This design was run with a modified .lib file in place of the original IHP SG13G2 PDK's. Gate delays, capacitances and power were changed (see the excerpt below), so these are not the results of the original IHP SG13G2. The PDK's .lef, .gds and wire RC files are unchanged.

==> src/rtl/pipe_elastic_reg.sv <==
// Elastic valid/ready stage register with optional skid entry,
// flush-to-bubble and a saturating idle-bubble counter.
module pipe_elastic_reg #(
    parameter int DATA_W  = 32,
    parameter int CTRL_W  = 8,
    parameter bit SKID_EN = 1'b1,
    parameter int CNT_W   = 16
) (
    input  logic              clock,
    input  logic              reset,
    input  logic              flush,
    input  logic              in_valid,
    output logic              in_ready,
    input  logic [CTRL_W-1:0] in_ctrl,
    input  logic [DATA_W-1:0] in_data,
    input  logic              in_bubble,
    output logic              out_valid,
    input  logic              out_ready,
    output logic [CTRL_W-1:0] out_ctrl,
    output logic [DATA_W-1:0] out_data,
    output logic              out_bubble,
    output logic [CNT_W-1:0]  bubble_count
);

    typedef enum logic [1:0] {
        EMPTY = 2'd0,
        ONE   = 2'd1,
        FULL  = 2'd2
    } state_t;

    state_t state;
    state_t state_next;

    logic [CTRL_W-1:0] m_ctrl;
    logic [DATA_W-1:0] m_data;
    logic              m_bubble;
    logic [CTRL_W-1:0] s_ctrl;
    logic [DATA_W-1:0] s_data;
    logic              s_bubble;
    logic              in_ready_q;
    logic              fire_in;
    logic              fire_out;

    assign out_valid  = (state != EMPTY);
    assign out_ctrl   = out_valid ? m_ctrl : '0;
    assign out_bubble = out_valid ? m_bubble : 1'b1;
    assign out_data   = m_data;

    // Skid mode breaks the out_ready -> in_ready timing path.
    assign in_ready = SKID_EN ? in_ready_q
                              : ((state == EMPTY) | out_ready);

    assign fire_in  = in_valid & in_ready;
    assign fire_out = out_valid & out_ready;

    always_comb begin
        state_next = state;
        if (flush) begin
            state_next = EMPTY;
        end else begin
            unique case (state)
                EMPTY: begin
                    if (fire_in)
                        state_next = ONE;
                end
                ONE: begin
                    if (fire_in && !fire_out && SKID_EN)
                        state_next = FULL;
                    else if (fire_out && !fire_in)
                        state_next = EMPTY;
                end
                FULL: begin
                    if (fire_out)
                        state_next = ONE;
                end
                default: state_next = EMPTY;
            endcase
        end
    end

    always_ff @(posedge clock) begin
        if (reset) begin
            state      <= EMPTY;
            in_ready_q <= 1'b1;
        end else begin
            state      <= state_next;
            in_ready_q <= (state_next != FULL);
        end
    end

    always_ff @(posedge clock) begin
        if (reset) begin
            m_ctrl   <= '0;
            m_data   <= '0;
            m_bubble <= 1'b0;
            s_ctrl   <= '0;
            s_data   <= '0;
            s_bubble <= 1'b0;
        end else if (flush) begin
            m_ctrl <= '0;
            s_ctrl <= '0;
        end else begin
            unique case (state)
                EMPTY: begin
                    if (fire_in) begin
                        m_ctrl   <= in_ctrl;
                        m_data   <= in_data;
                        m_bubble <= in_bubble;
                    end
                end
                ONE: begin
                    if (fire_in && fire_out) begin
                        m_ctrl   <= in_ctrl;
                        m_data   <= in_data;
                        m_bubble <= in_bubble;
                    end else if (fire_in && SKID_EN) begin
                        s_ctrl   <= in_ctrl;
                        s_data   <= in_data;
                        s_bubble <= in_bubble;
                    end
                end
                FULL: begin
                    if (fire_out) begin
                        m_ctrl   <= s_ctrl;
                        m_data   <= s_data;
                        m_bubble <= s_bubble;
                    end
                end
                default: ;
            endcase
        end
    end

    always_ff @(posedge clock) begin
        if (reset)
            bubble_count <= '0;
        else if (out_ready && !out_valid
                 && bubble_count != {CNT_W{1'b1}})
            bubble_count <= bubble_count + CNT_W'(1);
    end

endmodule
==> config.mk <==
export PLATFORM = ihp-sg13g2
export DESIGN_NAME = pipe_elastic_reg
export DESIGN_NICKNAME = d
export VERILOG_FILES = /design/src/rtl/pipe_elastic_reg.sv
export SDC_FILE = /design/constraint.sdc
export NUM_CORES = 1
export LEC_CHECK = 0
export BUFFER_PORTS_ARGS = -buffer_cell sg13g2_buf_2
export CORE_UTILIZATION = 45
export DETAILED_ROUTE_END_ITERATION = 10
export LIB_FILES = /design/modified/sg13g2_stdcell_typ_1p20V_25C.lib
export PLACE_DENSITY_LB_ADDON = 0.12
export SYNTH_ARGS = -nofsm -noshare
export SYNTH_HDL_FRONTEND = slang
export SYNTH_SLANG_ARGS = --single-unit
export TNS_END_PERCENT = 30
==> constraint.sdc <==
create_clock -name clock -period 1.6 [get_ports clock]
set_input_delay 0.48 -clock clock [delete_from_list [all_inputs] [get_ports clock]]
set_output_delay 0.48 -clock clock [all_outputs]
set_load 0.02 [all_outputs]
==> ihp-sg13g2_excerpts/config.mk <==
# Some lines of ihp-sg13g2/config.mk
# The design's config.mk overrides what is set with ?=.
export DONT_USE_CELLS += \
sg13g2_lgcp_1 \
sg13g2_sighold \
sg13g2_slgcp_1 \
sg13g2_dfrbp_2
export IO_PLACER_V ?= Metal2
export IO_PLACER_H ?= Metal3
export CORE_MARGIN ?= 17.5
export PLACE_DENSITY ?= 0.65
export MIN_ROUTING_LAYER    ?= Metal2
export MAX_ROUTING_LAYER    ?= Metal5
==> ihp-sg13g2_excerpts/tech.lef <==
# Some lines of ihp-sg13g2/lef/sg13g2_tech.lef
LAYER Metal1
  TYPE ROUTING ;
  DIRECTION HORIZONTAL ;
  PITCH 0.42 ;
  WIDTH 0.16 ;
END Metal1
LAYER Metal2
  TYPE ROUTING ;
  DIRECTION VERTICAL ;
  PITCH 0.48 ;
  WIDTH 0.20 ;
END Metal2
LAYER Metal3
  TYPE ROUTING ;
  DIRECTION HORIZONTAL ;
  PITCH 0.42 ;
  WIDTH 0.20 ;
END Metal3
LAYER Metal4
  TYPE ROUTING ;
  DIRECTION VERTICAL ;
  PITCH 0.48 ;
  WIDTH 0.20 ;
END Metal4
LAYER Metal5
  TYPE ROUTING ;
  DIRECTION HORIZONTAL ;
  PITCH 0.42 ;
  WIDTH 0.20 ;
END Metal5
# Some lines of ihp-sg13g2/lef/sg13g2_stdcell.lef
SITE CoreSite
  CLASS CORE ;
  SIZE 0.48 BY 3.78 ;
END CoreSite
==> ihp-sg13g2_excerpts/setRC.tcl <==
# Some lines of ihp-sg13g2/setRC.tcl
# Resistance in kohm and capacitance in pF, per um of wire. Final timing uses extracted values instead.
set_layer_rc -layer Metal2 -resistance 2.53519E-03 -capacitance 1.69121E-04
set_layer_rc -layer Metal3 -resistance 1.54329E-03 -capacitance 1.82832E-04
set_layer_rc -layer Metal4 -resistance 6.31424E-04 -capacitance 1.66454E-04
set_layer_rc -layer Metal5 -resistance 6.84051E-04 -capacitance 8.57431E-05
set_wire_rc -signal -resistance 2.07259E-03 -capacitance 1.73072E-04
set_wire_rc -clock -resistance 2.48603E-03 -capacitance 1.44812E-04
==> ihp-sg13g2_excerpts/modified/cells.lib <==
/* modified .lib: these are not the original PDK's values */
/* Excerpt of the modified library that the flow read. It holds, for a selection of cell families,
   the type with the most total area after synthesis (run 1). It also covers part of the worst setup
   path after synthesis (run 1). Some of that path's arcs have their delay table, with only the
   index points near the path's slews and loads. Where several tables fit an arc's edges, the
   slowest sets its delay; tables that set no delay on this path are left out. The other tables are
   samples, cut to their first index points. Everything else is left out. */
/* /design/modified/sg13g2_stdcell_typ_1p20V_25C.lib (modified) */
library (sg13g2_stdcell_typ_1p20V_25C) {
  delay_model : table_lookup;
  capacitive_load_unit (1,pf);
  leakage_power_unit : "1pW";
  time_unit : "1ns";
  voltage_unit : "1V";
  input_threshold_pct_fall : 50;
  input_threshold_pct_rise : 50;
  nom_voltage : 1.2;
  output_threshold_pct_fall : 50;
  output_threshold_pct_rise : 50;
  slew_lower_threshold_pct_fall : 20;
  slew_lower_threshold_pct_rise : 20;
  slew_upper_threshold_pct_fall : 80;
  slew_upper_threshold_pct_rise : 80;
  power_lut_template (POWER_7x7ds1) {
    variable_1 : input_transition_time;
    variable_2 : total_output_net_capacitance;
  }
  lu_table_template (TIMING_DELAY_7x7ds1) {
    variable_1 : input_net_transition;
    variable_2 : total_output_net_capacitance;
  }
  power_lut_template (passive_POWER_7x1ds1) {
    variable_1 : input_transition_time;
  }
  cell (sg13g2_a21o_1) {
    area : 12.7008;
    pin (X) {
      direction : "output";
      function : "((A1*A2)+B1)";
      timing () {
        related_pin : "A2";
        timing_sense : positive_unate;
        timing_type : combinational;
        when : "!B1";
        cell_fall (TIMING_DELAY_7x7ds1) {
          index_1 ("0.0186, 0.0966");
          index_2 ("0.001, 0.0234, 0.039");
          values ( \
            "0.0804424, 0.132026, 0.16097", \
            "0.105443, 0.157554, 0.186448" \
          );
        }
      }
    }
    pin (A1) {
      direction : "input";
      capacitance : 0.0025817;
    }
    pin (A2) {
      direction : "input";
      capacitance : 0.00266697;
    }
    pin (B1) {
      direction : "input";
      capacitance : 0.00250005;
    }
  }
  cell (sg13g2_a221oi_1) {
    area : 14.5152;
    cell_leakage_power : 159.435;
    pin (Y) {
      direction : "output";
      function : "!((A1*A2)+(B1*B2)+C1)";
      internal_power () {
        related_pin : "C1";
        rise_power (POWER_7x7ds1) {
          index_1 ("0.0186, 0.0966, 0.174");
          index_2 ("0.001, 0.0234, 0.039");
          values ( \
            "0.00349054, 0.00378321, 0.00378418", \
            "0.00335634, 0.00355937, 0.00359176", \
            "0.00348241, 0.00356401, 0.00353603" \
          );
        }
      }
    }
    pin (A1) {
      direction : "input";
      capacitance : 0.00281822;
    }
    pin (A2) {
      direction : "input";
      capacitance : 0.00285235;
    }
    pin (B1) {
      direction : "input";
      capacitance : 0.0027783;
    }
    pin (B2) {
      direction : "input";
      capacitance : 0.00286956;
    }
    pin (C1) {
      direction : "input";
      capacitance : 0.0027131;
    }
  }
  cell (sg13g2_and2_1) {
    area : 9.072;
    cell_leakage_power : 116.969;
    pin (X) {
      direction : "output";
      function : "(A*B)";
      timing () {
        related_pin : "A";
        timing_sense : positive_unate;
        timing_type : combinational;
        cell_rise (TIMING_DELAY_7x7ds1) {
          index_1 ("0.0186, 0.0966");
          index_2 ("0.001, 0.0234");
          values ( \
            "0.052375, 0.106715", \
            "0.0778049, 0.132914" \
          );
        }
      }
    }
    pin (A) {
      direction : "input";
      capacitance : 0.00325448;
    }
    pin (B) {
      direction : "input";
      capacitance : 0.00324623;
    }
  }
  cell (sg13g2_buf_1) {
    area : 7.2576;
    cell_leakage_power : 151.134;
    pin (X) {
      direction : "output";
      function : "A";
    }
    pin (A) {
      direction : "input";
      capacitance : 0.00310084;
    }
  }
  cell (sg13g2_buf_2) {
    area : 9.072;
    pin (X) {
      direction : "output";
      function : "A";
      timing () {
        related_pin : "A";
        timing_sense : positive_unate;
        timing_type : combinational;
        cell_fall (TIMING_DELAY_7x7ds1) {
          index_1 ("0.0186, 0.0966, 0.174");
          index_2 ("0.001, 0.0468");
          values ( \
            "0.0402915, 0.0808949", \
            "0.0642369, 0.105698", \
            "0.0799801, 0.122699" \
          );
        }
      }
    }
    pin (A) {
      direction : "input";
      capacitance : 0.00358839;
    }
  }
  cell (sg13g2_buf_4) {
    area : 14.5152;
    pin (X) {
      direction : "output";
      function : "A";
      timing () {
        related_pin : "A";
        timing_sense : positive_unate;
        timing_type : combinational;
        cell_fall (TIMING_DELAY_7x7ds1) {
          index_1 ("0.0186, 0.0966");
          index_2 ("0.001, 0.0936");
          values ( \
            "0.0412134, 0.0835864", \
            "0.0658978, 0.108936" \
          );
        }
      }
    }
    pin (A) {
      direction : "input";
      capacitance : 0.00507195;
    }
  }
  cell (sg13g2_buf_8) {
    area : 23.5872;
    pin (X) {
      direction : "output";
      function : "A";
      timing () {
        related_pin : "A";
        timing_sense : positive_unate;
        timing_type : combinational;
        cell_rise (TIMING_DELAY_7x7ds1) {
          index_1 ("0.0186, 0.0966");
          index_2 ("0.001, 0.1872, 0.312");
          values ( \
            "0.0368745, 0.0849493, 0.113901", \
            "0.0618278, 0.110679, 0.139533" \
          );
        }
        cell_fall (TIMING_DELAY_7x7ds1) {
          index_1 ("0.0186, 0.0966, 0.174");
          index_2 ("0.001, 0.1872");
          values ( \
            "0.0416069, 0.0848654", \
            "0.0661307, 0.110188", \
            "0.0824584, 0.127944" \
          );
        }
      }
    }
    pin (A) {
      direction : "input";
      capacitance : 0.0117351;
    }
  }
  cell (sg13g2_dfrbpq_1) {
    area : 48.9888;
    cell_leakage_power : 556.462;
    pin (Q) {
      direction : "output";
      function : "IQ";
      timing () {
        related_pin : "CLK";
        timing_sense : non_unate;
        timing_type : rising_edge;
        cell_rise (TIMING_DELAY_7x7ds1) {
          index_1 ("0.0186, 0.0966, 0.174");
          index_2 ("0.001, 0.0234");
          values ( \
            "0.103166, 0.146227", \
            "0.127963, 0.171403", \
            "0.144904, 0.188265" \
          );
        }
      }
    }
    pin (CLK) {
      direction : "input";
      capacitance : 0.00382216;
      internal_power () {
        rise_power (passive_POWER_7x1ds1) {
          index_1 ("0.0186, 0.0966");
          values ( \
            "0.0135876, 0.0131124" \
          );
        }
      }
    }
    pin (D) {
      direction : "input";
      capacitance : 0.00195908;
    }
    pin (RESET_B) {
      direction : "input";
      capacitance : 0.00701959;
    }
    ff (IQ,IQN) {
      clear : "RESET_B'";
      clocked_on : "CLK";
      next_state : "D";
    }
  }
  cell (sg13g2_inv_1) {
    area : 5.4432;
    cell_leakage_power : 57.3329;
    pin (Y) {
      direction : "output";
      function : "!(A)";
      timing () {
        related_pin : "A";
        timing_sense : negative_unate;
        timing_type : combinational;
        cell_rise (TIMING_DELAY_7x7ds1) {
          index_1 ("0.0186, 0.0966");
          index_2 ("0.001, 0.0234, 0.039");
          values ( \
            "0.0150122, 0.0619747, 0.09354", \
            "0.0290784, 0.0929867, 0.12581" \
          );
        }
      }
    }
    pin (A) {
      direction : "input";
      capacitance : 0.00260938;
    }
  }
  cell (sg13g2_mux2_1) {
    area : 18.144;
    cell_leakage_power : 312.851;
    pin (X) {
      direction : "output";
      function : "(!S*A0)+(S*A1)";
      timing () {
        related_pin : "A0";
        timing_sense : positive_unate;
        timing_type : combinational;
        cell_rise (TIMING_DELAY_7x7ds1) {
          index_1 ("0.0186, 0.0966, 0.174");
          index_2 ("0.001, 0.0234, 0.039");
          values ( \
            "0.0606548, 0.114873, 0.148953", \
            "0.08792, 0.142394, 0.176548", \
            "0.106474, 0.161633, 0.195897" \
          );
        }
      }
      internal_power () {
        related_pin : "S";
        rise_power (POWER_7x7ds1) {
          index_1 ("0.0186, 0.0966");
          index_2 ("0.001, 0.0234");
          values ( \
            "0.00798756, 0.00832249", \
            "0.00790718, 0.00822512" \
          );
        }
      }
    }
    pin (A0) {
      direction : "input";
      capacitance : 0.00322544;
    }
    pin (A1) {
      direction : "input";
      capacitance : 0.00334615;
    }
    pin (S) {
      direction : "input";
      capacitance : 0.00585836;
    }
  }
  cell (sg13g2_nand2b_1) {
    area : 9.072;
    cell_leakage_power : 119.615;
    pin (Y) {
      direction : "output";
      function : "!(!A_N*B)";
    }
    pin (A_N) {
      direction : "input";
      capacitance : 0.00228702;
    }
    pin (B) {
      direction : "input";
      capacitance : 0.00308588;
    }
  }
  cell (sg13g2_nand4_1) {
    area : 10.8864;
    pin (Y) {
      direction : "output";
      function : "!(A*B*C*D)";
      timing () {
        related_pin : "D";
        timing_sense : negative_unate;
        timing_type : combinational;
        cell_fall (TIMING_DELAY_7x7ds1) {
          index_1 ("0.0186, 0.0966");
          index_2 ("0.001, 0.0234");
          values ( \
            "0.0497738, 0.156534", \
            "0.0652764, 0.173991" \
          );
        }
      }
    }
    pin (A) {
      direction : "input";
      capacitance : 0.00292845;
    }
    pin (B) {
      direction : "input";
      capacitance : 0.00307055;
    }
    pin (C) {
      direction : "input";
      capacitance : 0.00308965;
    }
    pin (D) {
      direction : "input";
      capacitance : 0.00305933;
    }
  }
  cell (sg13g2_nor2_1) {
    area : 7.2576;
    cell_leakage_power : 77.9481;
    pin (Y) {
      direction : "output";
      function : "!(A+B)";
      timing () {
        related_pin : "A";
        timing_sense : negative_unate;
        timing_type : combinational;
        cell_rise (TIMING_DELAY_7x7ds1) {
          index_1 ("0.0186, 0.0966");
          index_2 ("0.001, 0.0234, 0.039");
          values ( \
            "0.0239103, 0.0985627, 0.149737", \
            "0.037398, 0.116303, 0.167649" \
          );
        }
      }
    }
    pin (A) {
      direction : "input";
      capacitance : 0.00398329;
    }
    pin (B) {
      direction : "input";
      capacitance : 0.00382397;
    }
  }
  cell (sg13g2_o21ai_1) {
    area : 9.072;
    cell_leakage_power : 106.378;
    pin (Y) {
      direction : "output";
      function : "!((A1+A2)*B1)";
      timing () {
        related_pin : "A1";
        timing_sense : negative_unate;
        timing_type : combinational;
        cell_rise (TIMING_DELAY_7x7ds1) {
          index_1 ("0.0186, 0.0966, 0.174");
          index_2 ("0.001, 0.0234");
          values ( \
            "0.0501311, 0.16772", \
            "0.0715112, 0.192024", \
            "0.085413, 0.212824" \
          );
        }
      }
    }
    pin (A1) {
      direction : "input";
      capacitance : 0.00330412;
    }
    pin (A2) {
      direction : "input";
      capacitance : 0.00327379;
    }
    pin (B1) {
      direction : "input";
      capacitance : 0.00314544;
    }
  }
  cell (sg13g2_or3_1) {
    area : 12.7008;
    cell_leakage_power : 174.35;
    pin (X) {
      direction : "output";
      function : "(A+B+C)";
      timing () {
        related_pin : "A";
        timing_sense : positive_unate;
        timing_type : combinational;
        cell_rise (TIMING_DELAY_7x7ds1) {
          index_1 ("0.0186, 0.0966, 0.174");
          index_2 ("0.001, 0.0234");
          values ( \
            "0.0335693, 0.0687424", \
            "0.0548298, 0.090208", \
            "0.0692843, 0.10523" \
          );
        }
      }
    }
    pin (A) {
      direction : "input";
      capacitance : 0.00295742;
    }
    pin (B) {
      direction : "input";
      capacitance : 0.0028815;
    }
    pin (C) {
      direction : "input";
      capacitance : 0.00273951;
    }
  }
  cell (sg13g2_tiehi) {
    area : 7.2576;
    cell_leakage_power : 44.7109;
    pin (L_HI) {
      direction : "output";
      function : "1";
    }
  }
}
# results with the modified .lib
# The excerpt's cells in the synthesized netlist (run 1)
# lib_cell count total_area_um2
set synth_cells_by_type {}
lappend synth_cells_by_type {dfrbpq_1 101 4947.9}
lappend synth_cells_by_type {mux2_1 38 689.5}
lappend synth_cells_by_type {a221oi_1 42 609.6}
lappend synth_cells_by_type {nand2b_1 42 381.0}
lappend synth_cells_by_type {nor2_1 46 333.8}
lappend synth_cells_by_type {inv_1 41 223.2}
lappend synth_cells_by_type {buf_1 26 188.7}
lappend synth_cells_by_type {buf_2 12 108.9}
lappend synth_cells_by_type {and2_1 11 99.8}
lappend synth_cells_by_type {buf_8 4 94.3}
lappend synth_cells_by_type {o21ai_1 4 36.3}
lappend synth_cells_by_type {nand4_1 3 32.7}
lappend synth_cells_by_type {buf_4 2 29.0}
lappend synth_cells_by_type {a21o_1 2 25.4}
lappend synth_cells_by_type {or3_1 1 12.7}
lappend synth_cells_by_type {tiehi 1 7.3}
lappend synth_cells_by_type {{other types (17)} 172 1551.3}
lappend synth_cells_by_type {{all cells} 548 9371.3}

# Cell delays on the worst setup path before layout (run 1)
# Ideal clock, no wire load.
dict set report synth_path_start {
  path_type {input to register}
  port_arrival_ns 0.4800
}
# lib_cell arc edges in_slew_ns output_load_pF arc_delay_ns
set synth_arcs {}
lappend synth_arcs {buf_8 A->X rise->rise 0.0000 0.0290 0.0381}
lappend synth_arcs {nand2b_2 A_N->Y rise->rise 0.0178 0.0182 0.0559}
lappend synth_arcs {nand4_1 D->Y rise->fall 0.0326 0.0035 0.0646}
lappend synth_arcs {buf_2 A->X fall->fall 0.0485 0.0280 0.0736}
lappend synth_arcs {a21o_1 A2->X fall->fall 0.0365 0.0049 0.0951}
lappend synth_arcs {buf_4 A->X fall->fall 0.0269 0.0430 0.0631}
lappend synth_arcs {buf_8 A->X fall->fall 0.0311 0.0281 0.0518}
lappend synth_arcs {a221oi_1 A2->Y fall->rise 0.0175 0.0020 0.1013}
dict set report synth_capture {
  t_arrival_ns 1.0236
  required_time_ns 1.5114
  slack_ns 0.4878
}

# results with the modified .lib
==> impl_metrics.tcl, run 1 <==
set metrics [dict create \
    path_max_fanout 8 \
    ys.flop_type "dfrbpq_1" \
    viasPerCell 5.47 \
    ys_warn_count 1 \
    synthTopCellsByCount "101 x dfrbpq_1, 57 x a21oi_1, 47 x nand2_1" \
    grt-ovfl-total 0 \
    r2r-end "out_data[15]" \
    arrival_ns 0.73 \
    hold_end "s_data[24]" \
    hold_start "s_data[24]" \
    synth_top_area_share_pct 52.8 \
    setup_viol 0 \
    cts_setup_buffers 0 \
    failed_checks "max-fanout violations" \
    pre_cts_ws_ns 0.265 \
    cp-end-kind "output pin" \
    drc 0 \
    vias 4319 \
    cap_violations 0 \
    final_nets 826 \
    final_cell_count_no_fill 789 \
    critPathKind "register to output pin" \
    syn_inst 548 \
    clk_path_buf_depth 2 \
    initial_utilization_pct 46.5 \
    track_usage_pct 7.97 \
    clk_pin_slew_ns 0.02 \
    synth.most_common_cell "dfrbpq_1" \
    antenna_cells 0 \
    ir_worst_vdd_mv 16.8 \
    maxSlewViolCount 0 \
    multiInputGateArea_mm2 0.00377 \
    drtAntennaViolNets 0 \
    synth_area_leaders "dfrbpq_1 53%, mux2_1 7.4%, a221oi_1 6.5%" \
    power.density_mw_per_mm2 680 \
    syn_area_mm2 0.00937 \
    cts_resized 0 \
    cts_root_buf "buf_8" \
    hold_depth 2 \
    fin_crit_ns 1.21 \
    antenna_found_initial 0 \
    holdCritPathClass "register to register" \
    critPathLaunchType "register" \
    wl_mm 18.3 \
    drtIter0Drc 224 \
    worst_ep_required_time_ns 1.12 \
    grt_max_degree 17 \
    firstDrtPassIters 4 \
    synth_seq_cells 101 \
    htreeDepth 4 \
    post-route-util_pct 58.9 \
    place_inst 761 \
    fanout_violations 1 \
    place.gp.congestion 0.496 \
    p_leak_nw 503 \
    clock_latency_ns 0.22 \
    setup_slack_ns 0.390 \
    placementRows 37 \
    grt_pass1_wl_mm 29.4 \
    period_share_pct 75.6 \
    routedWlPerCell_um 23.2 \
    areaGrowthSynthToFinish_pct 26.6 \
    skew_ns 0.00404 \
    syn_avg_cell_area_um2 17.1 \
    dieHeight_um 179 \
    clock.fmax_mhz 826 \
    finalHoldViolations 0 \
    finalPower_w 0.00807 \
    design.core.area_mm2 0.0201 \
    cts_sinks 101 \
    tightest_slew_ns 0.381 \
    die_w_um 179 \
    ios 105 \
    fill_cells 1088 \
    tns_ns 0 \
    hpwl_mm 14.6 \
    r2r_cells 6 \
    io_buffers 104 \
    layout-drive-gt1-share_pct 18.0 \
    status "finished with violations" \
    slew_headroom_pct 84.8 \
    rsz0062_at_grt "false" \
    layout.area.seq_mm2 0.00495 \
    crit-reg2reg-launch "state[0]" \
    synth_top_cell_by_area "dfrbpq_1" \
    cts_buffers 17 \
    ys_seq_area_share_pct 52.8 \
    tritoncts "built" \
    rrSetupSlack_ns 0.64 \
    ctsHoldBuffers 0 \
    synth.distinct_cells 33 \
    nWellTaps 0 \
    grt_pass1_vias 4607 \
    die_area_mm2 0.0322 \
]
[final cells by class]
cell class,instances,area share (%)
inverters,41,1.88
tie cells,101,6.18
clock buffers,28,7.16
multi-input cells,361,31.8
flip-flops and latches,101,41.7
repair buffers,157,11.3
[layout by cell type, fill, tap and decap left out, types with 2 or more instances in the layout]
cell and n:
buf_2 119, dfrbpq_1 101, tiehi 101, a21oi_1 57
buf_1 49, nand2_1 47, nor2_1 46, nand2b_1 42
a221oi_1 42, inv_1 41, mux2_1 38, nor3_1 28
nor2b_1 16, buf_16 16, and2_1 11, nand3_1 7
and4_1 5, o21ai_1 4, nand4_1 3, and3_1 2
a21o_1 2
[registers in the layout, indices dropped and copies added, names as in the netlist]
name and flops:
in_ready 1, s_data 32, bubble_count 16, out_data 32, m_ctrl 8, s_ctrl 8
state 2, s_bubble 1, m_bubble 1
[metal layers]
layer	GRT usage [%]	wire, µm	share of wire (%)	up-vias
Metal1	-	-	-	2336
Metal2	20.4	10200	55	1918
Metal4	0.0842	311	1.7	0
Metal3	12.2	7850	43	65
Metal5	0	0	0	-
[metrics by stage]
stage               instance area [µm²]  hold WS (ns)
floorplan                         10100         0.185
global placement                  11000         0.191
detailed placement                11000         0.196
CTS                               11900         0.200
global route                      11900         0.205
finish                            11900         0.198
[where the power goes]
group	total, W	switching, W	internal (W)
Clock	0.00327	0.000950	0.00232
Sequential	0.00436	0.0000310	0.00433
Combinational	0.000431	0.000247	0.000184
[cells by family after synthesis]
kind of cell | Yosys count | synth area share, %
simple gates | 217 | 20.1
compound gates | 106 | 12.8
flops | 101 | 52.8
buf+inv | 85 | 6.87
mux | 38 | 7.36
other cells | 1 | 0.0774
[worst max-delay path, cell delays in order (launching register included)]
cell and delay, ns:
dfrbpq_1 0.15, nor2_1 0.10, buf_1 0.15, nor2b_1 0.04, buf_2 0.06
[how the worst max path moves through the flow]
stage | from | end | slack, ns | cells after the start
after floorplan | out_ready | m_bubble | 0.49 | 8
after global placement | out_ready | out_data[27] | 0.33 | 7
after detailed placement | out_ready | out_data[28] | 0.27 | 7
after CTS | state[0] | out_ctrl[0] | 0.37 | 4
after global routing | state[0] | out_ctrl[0] | 0.32 | 4
final | state[0] | out_ctrl[3] | 0.39 | 4
No activity file was read; power rests on OpenSTA's default activity.
==> run 2: changes to the inputs <==
- ABC_AREA: default -> 1
- clock period: 1.6 -> 1.1 ns (I/O delays scaled with it)
# results with the modified .lib
==> run 2 against run 1 <==
  * The flow still finishes with violations (max-fanout violations)
  * Combinational power is 64% higher
  * Sequential power is 47% higher
  * Core utilization is 2.8 points higher
  * Non-clock buffer count is 20 higher
  * Count of clock-buffer cells in the layout stayed put
  * Flip-flop and latch count stayed put
  * Worst setup slack worse by 0.30 ns
  * Sequential share of layout area is 0.50 points higher
  * Critical path depth stayed put
  * Clock power is 45% higher
  * Critical endpoint is now out_bubble
==> impl_metrics.tcl, run 2 <==
set metrics [dict create \
    status "finished with violations" \
    failed_checks "max-fanout violations" \
    slew_headroom_pct 92.6 \
    die_w_um 175 \
    critical-path-slowest-cell "nor2_1" \
    synth.distinct_cells 26 \
    final_nets 878 \
    arrival_ns 0.68 \
    fin_crit_ns 1.01 \
    tritoncts "built" \
    maxSlewViolCount 0 \
    tns_ns 0 \
    grt_pass1_wl_mm 26.8 \
    synth_top_cell_by_area "dfrbpq_1" \
    cts_buffers 17 \
    clock.fmax_mhz 993 \
    ys.flop_type "dfrbpq_1" \
    die_area_mm2 0.0307 \
    placementRows 36 \
    viasPerCell 5.07 \
    synthTopCellsByCount "118 x a21oi_1, 101 x dfrbpq_1, 79 x nor2_1, 79 x o21ai_1, 66 x inv_1" \
    synth_seq_cells 101 \
    setup_viol 0 \
    power.density_mw_per_mm2 1010 \
    cp-end-kind "output pin" \
    finalHoldWorstSlack_ns 0.196 \
    io_buffers 104 \
    holdCritPathClass "register to register" \
    skew_ns 0.00298 \
    clk_path_buf_depth 2 \
    grt_pass1_vias 4334 \
    tightest_slew_ns 0.185 \
    clock_latency_ns 0.21 \
    antenna_found_initial 0 \
    dieHeight_um 175 \
    cp_cell_sequence "nor2_1 > inv_1 > nand2b_1 > buf_2" \
    hold_depth 2 \
    layout-drive-gt1-share_pct 19.4 \
    critPathLaunchType "register" \
    finalHoldViolations 0 \
    internal_power_w 0.0100 \
    cts_root_buf "buf_8" \
    combPwrFrac_pct 5.9 \
    hpwl_mm 13.2 \
    switching_share_pct 15.5 \
    vias 4268 \
    syn_inst 573 \
    path_max_fanout 7 \
    grt-ovfl-total 0 \
    areaGrowthSynthToFinish_pct 32.4 \
    cts_sinks 101 \
    critPathKind "register to output pin" \
    cp_top_family "simple AND/OR/NAND/NOR gates" \
    r2r_cells 14 \
    antenna_cells 0 \
    layout_common_cells "124 x buf_2, 118 x a21oi_1, 101 x tiehi" \
    syn_area_mm2 0.00886 \
    mostFrequentLayoutCell "buf_2" \
    synth_top_area_share_pct 55.8 \
    ys_warn_count 1 \
    ios 105 \
    ir_worst_vdd_mv 15.3 \
    clk_pin_slew_ns 0.02 \
    syn_avg_cell_area_um2 15.5 \
    clock_power_share_pct 40.0 \
    period_share_pct 91.5 \
    fill_cells 1009 \
    synth.most_common_cell "a21oi_1" \
    place.gp.congestion 0.502 \
    cap_violations 0 \
    fanout_violations 1 \
    firstDrtPassIters 4 \
    ys_seq_area_share_pct 55.8 \
    routedWlPerCell_um 19.9 \
    p_sw_w 0.00184 \
    drtIter0Drc 176 \
    drtAntennaViolNets 0 \
    wl_mm 16.7 \
    grt_max_degree 17 \
    track_usage_pct 7.48 \
    cp.depth 4 \
    cpPeakStageDelay_ns 0.15 \
    drc 0 \
    critPathBufInv 2 \
    worst_ep_required_time_ns 0.77 \
    design.core.area_mm2 0.0190 \
    seq_power_share_pct 54.1 \
    htreeDepth 4 \
    synth_area_leaders "dfrbpq_1 56%, a21oi_1 12%, o21ai_1 8.1%" \
    initial_utilization_pct 46.6 \
    p_leak_nw 458 \
    nWellTaps 0 \
]
[run 2: final cells by class]
cell class | count | area [µm²] | area share (%)
tie | 101 | 733 | 6.25
inverter | 67 | 367 | 3.12
timing repair buffer | 177 | 1600 | 13.6
clock buffer | 28 | 849 | 7.24
multi-input combinational | 367 | 3230 | 27.6
sequential | 101 | 4950 | 42.2
[run 2: cell families after synthesis]
logic type                Yosys count  synth area share (%)
DFF                               101                  55.8
AOI/OAI and AO/OA                 201                  20.8
xor gates and xnor gates            9                  1.47
and+or+nand+nor                   157                  14.2
other                               1                0.0819
buffers and inverters             104                  7.58
[run 2: routing by layer]
metal | wire, µm | vias to the layer above | track usage (%)
Metal5 | 0 | - | 0
Metal4 | 166 | 0 | 0
Metal3 | 7200 | 54 | 11.4
Metal2 | 9360 | 1829 | 19.4
Metal1 | - | 2385 | -
[run 2: path summary, 6_finish.rpt]
check             startpoint  slack (ns)         endpoint
max                 state[0]        0.09       out_bubble
min                m_ctrl[3]        0.20        m_ctrl[3]
max reg2reg  bubble_count[1]        0.09  bubble_count[8]
min reg2reg        m_ctrl[3]        0.20        m_ctrl[3]
[run 2: per-stage QoR]
step           setup slack (ns)  instances  util, %  cell area, µm²  total power (W)
2_1_floorplan             0.121        673        -            9590          0.00682
3_3_place_gp             0.0662        804     56.8           10800          0.00712
3_5_place_dp             0.0381        805     56.8           10800          0.00714
4_1_cts                  0.0194        833     61.3           11700           0.0119
5_1_grt                -0.00368        841     61.7           11700           0.0122
6_report                 0.0933        841     61.7           11700           0.0119
[run 2: worst min-delay path, cell delays in order, from the launching register on]
cell and delay [ns]:
dfrbpq_1 0.11, nor2_1 0.04, nor3_1 0.02
[run 2: power groups by stage]
| stage | Sequential, W | Clock, W | Combinational, W |
|---|---|---|---|
| after floorplan | 0.00650 | 0 | 0.000323 |
| after global placement | 0.00645 | 0 | 0.000676 |
| after detailed placement | 0.00645 | 0 | 0.000687 |
| after CTS | 0.00642 | 0.00482 | 0.000693 |
| after global routing | 0.00643 | 0.00495 | 0.000779 |
| final | 0.00642 | 0.00475 | 0.000705 |
[run 2: repair_timing]
action                                  CTS  global route
resized for setup                         0             4
hold buffers                              0             0
endpoints found under the setup margin    0            10
setup buffers                             0             8
==> run 3: changes to the inputs <==
- SETUP_SLACK_MARGIN: default -> 0.2
# results with the modified .lib
==> run 3 against run 2 <==
  * The run still ends with max-fanout violations unresolved
  * Worst hold slack better by 0.00054 ns
  * First-iteration DRC count is 4.0% higher
  * Routed wire length is 0.29% lower
  * Count of clock-buffer cells in the layout stayed put
  * Register-to-register slack better by 0.095 ns
  * Sequential share of layout area is 0.70 points lower
  * Maximum frequency is 10% higher
  * Core utilization is 1.1 points higher
  * Via count is 1.7% higher
  * Clock skew is 0.0040 ns higher
  * Global-route usage is 0.054 points higher
==> impl_metrics.tcl, run 3 (synthesis results as in run 2) <==
set metrics [dict create \
    status "finished with violations" \
    failed_checks "max-fanout violations" \
    cp_cell_sequence "nand2_2 > nor3_2 > nand4_1 > nor3_2 > nand4_1 > nor2b_2 > buf_1 > buf_1 > buf_1 > nand2_1 > a21oi_1 > nand2_1 > inv_1" \
    drtAntennaViolNets 0 \
    critPathKind "register to register" \
    layout-drive-gt1-share_pct 21.6 \
    htreeDepth 4 \
    place.gp.congestion 0.500 \
    cp_top_family "simple AND/OR/NAND/NOR gates" \
    drtIter0Drc 183 \
    die_w_um 175 \
    top_layer "Metal4" \
    seq_power_share_pct 53.8 \
    combPwrFrac_pct 6.2 \
    tightest_slew_ns 0.163 \
    pre_cts_ws_ns 0.0481 \
    design.core.area_mm2 0.0190 \
    ctsHoldBuffers 0 \
    cts_sinks 101 \
    fanout_violations 1 \
    wl_mm 16.7 \
    finalHoldViolations 0 \
    period_share_pct 82.9 \
    fin_crit_ns 0.912 \
    path_max_fanout 3 \
    tns_ns 0 \
    clock_latency_ns 0.22 \
    clock.fmax_mhz 1100 \
    firstDrtPassIters 4 \
    switching_share_pct 15.6 \
    p_sw_w 0.00186 \
    antenna_found_initial 0 \
    dieHeight_um 175 \
    cts_root_buf "buf_8" \
    cts_buffers 17 \
    p_leak_nw 451 \
    grt_pass1_vias 4438 \
    clock_power_share_pct 40.0 \
    areaGrowthSynthToFinish_pct 34.8 \
    arrival_ns 1.06 \
    fin_area_mm2 0.0119 \
    worst_ep_required_time_ns 1.24 \
    maxSlewViolCount 0 \
    cap_violations 0 \
    rsz0062_at_grt "true" \
    holdCritPathClass "register to register" \
    initial_utilization_pct 46.6 \
    track_usage_pct 7.53 \
    critPathLaunchType "register" \
    ir_worst_vdd_mv 24.2 \
    clk_path_buf_depth 2 \
    skew_ns 0.00695 \
    place_area_mm2 0.0109 \
    hpwl_mm 13.0 \
    cp-end-kind "register" \
    fill_cells 1014 \
    die_area_mm2 0.0307 \
    antenna_cells 0 \
    grt_pass1_wl_mm 27.0 \
    power.density_mw_per_mm2 998 \
    ios 105 \
    viasPerCell 5.10 \
    final_nets 889 \
    placementRows 36 \
    cpMostUsedCell "buf_1" \
    setup_slack_ns 0.188 \
    mostFrequentLayoutCell "buf_2" \
    layout_common_cells "121 x buf_2, 118 x a21oi_1, 101 x tiehi" \
    cpPeakStageDelay_ns 0.12 \
    critical-path-slowest-cell "dfrbpq_2" \
    vias 4341 \
    grt_max_degree 17 \
    metal4_wirelength_um 157 \
    tritoncts "built" \
    route.metal3.wl_mm 7.13 \
    finalHoldWorstSlack_ns 0.197 \
    nWellTaps 0 \
    routedWlPerCell_um 19.6 \
    setup_viol 0 \
    drc 0 \
    wl_metal2_mm 9.39 \
    grt-ovfl-total 0 \
    critPathBufInv 4 \
    clk_pin_slew_ns 0.02 \
    internal_power_w 0.0101 \
    io_buffers 104 \
    slew_headroom_pct 93.5 \
]
-- run 3: changes by cell type in the layout (fill, tap and decap cells not counted), moves of 2 or more --
cell,previous run,this run
nor2_1,79,73
buf_2,124,121
nor2b_2,1,3
dfrbpq_1,99,95
buf_8,4,9
nand2_2,5,12
dfrbpq_2,2,6
buf_1,53,63
nor2b_1,15,13
nand2_1,37,30
nor2_2,0,6
-- run 3: worst paths after layout --
kind,slack [ns],to,startpoint,cells past startpoint
min reg2reg,0.20,m_ctrl[3],m_ctrl[3],2
max,0.19,bubble_count[14],bubble_count[0],13
min,0.20,m_ctrl[3],m_ctrl[3],2
max reg2reg,0.19,bubble_count[14],bubble_count[0],13
-- run 3: timing repair --
action                     CTS  global route
setup endpoints to repair   22            54
setup buffers                9             8
resized for setup            4            17
pin swaps                    3             4
-- run 3: metal layers --
metal	vias to the layer above	track usage, %
Metal3	41	11.7
Metal5	-	0
Metal2	1885	19.3
Metal1	2415	-
Metal4	0	0
-- run 3: tightest hold or removal path, delay by kind of cell (launching register included) --
| family | cells | cell delay [ns] |
|---|---|---|
| DFF | 1 | 0.12 |
| and+or+nand+nor | 2 | 0.06 |
-- run 3: power by group through the flow --
| stage | sequential, W | clock, W | combinational [W] |
|---|---|---|---|
| 6_report | 0.00642 | 0.00476 | 0.000743 |
| 3_5_place_dp | 0.00645 | 0 | 0.000707 |
| 4_1_cts | 0.00641 | 0.00484 | 0.000727 |
| 3_3_place_gp | 0.00645 | 0 | 0.000695 |
| 5_1_grt | 0.00642 | 0.00499 | 0.000820 |
| 2_1_floorplan | 0.00650 | 0 | 0.000331 |
-- run 3: layout make-up --
| type | count | area (µm²) | share of cell area (%) |
|---|---|---|---|
| Sequential cell | 101 | 4960 | 41.5 |
| Multi-Input combinational cell | 367 | 3290 | 27.5 |
| Timing Repair Buffer | 188 | 1750 | 14.6 |
| Clock buffer | 28 | 849 | 7.11 |
| Tie cell | 101 | 733 | 6.14 |
| Inverter | 67 | 372 | 3.11 |
-- run 3: metrics by stage --
step | total power, W | util [%] | instances
global route | 0.0122 | 62.8 | 852
global placement | 0.00714 | 57.2 | 806
floorplan | 0.00683 | - | 673
CTS | 0.0120 | 62.2 | 844
finish | 0.0119 | 62.8 | 852
detailed placement | 0.00716 | 57.3 | 807
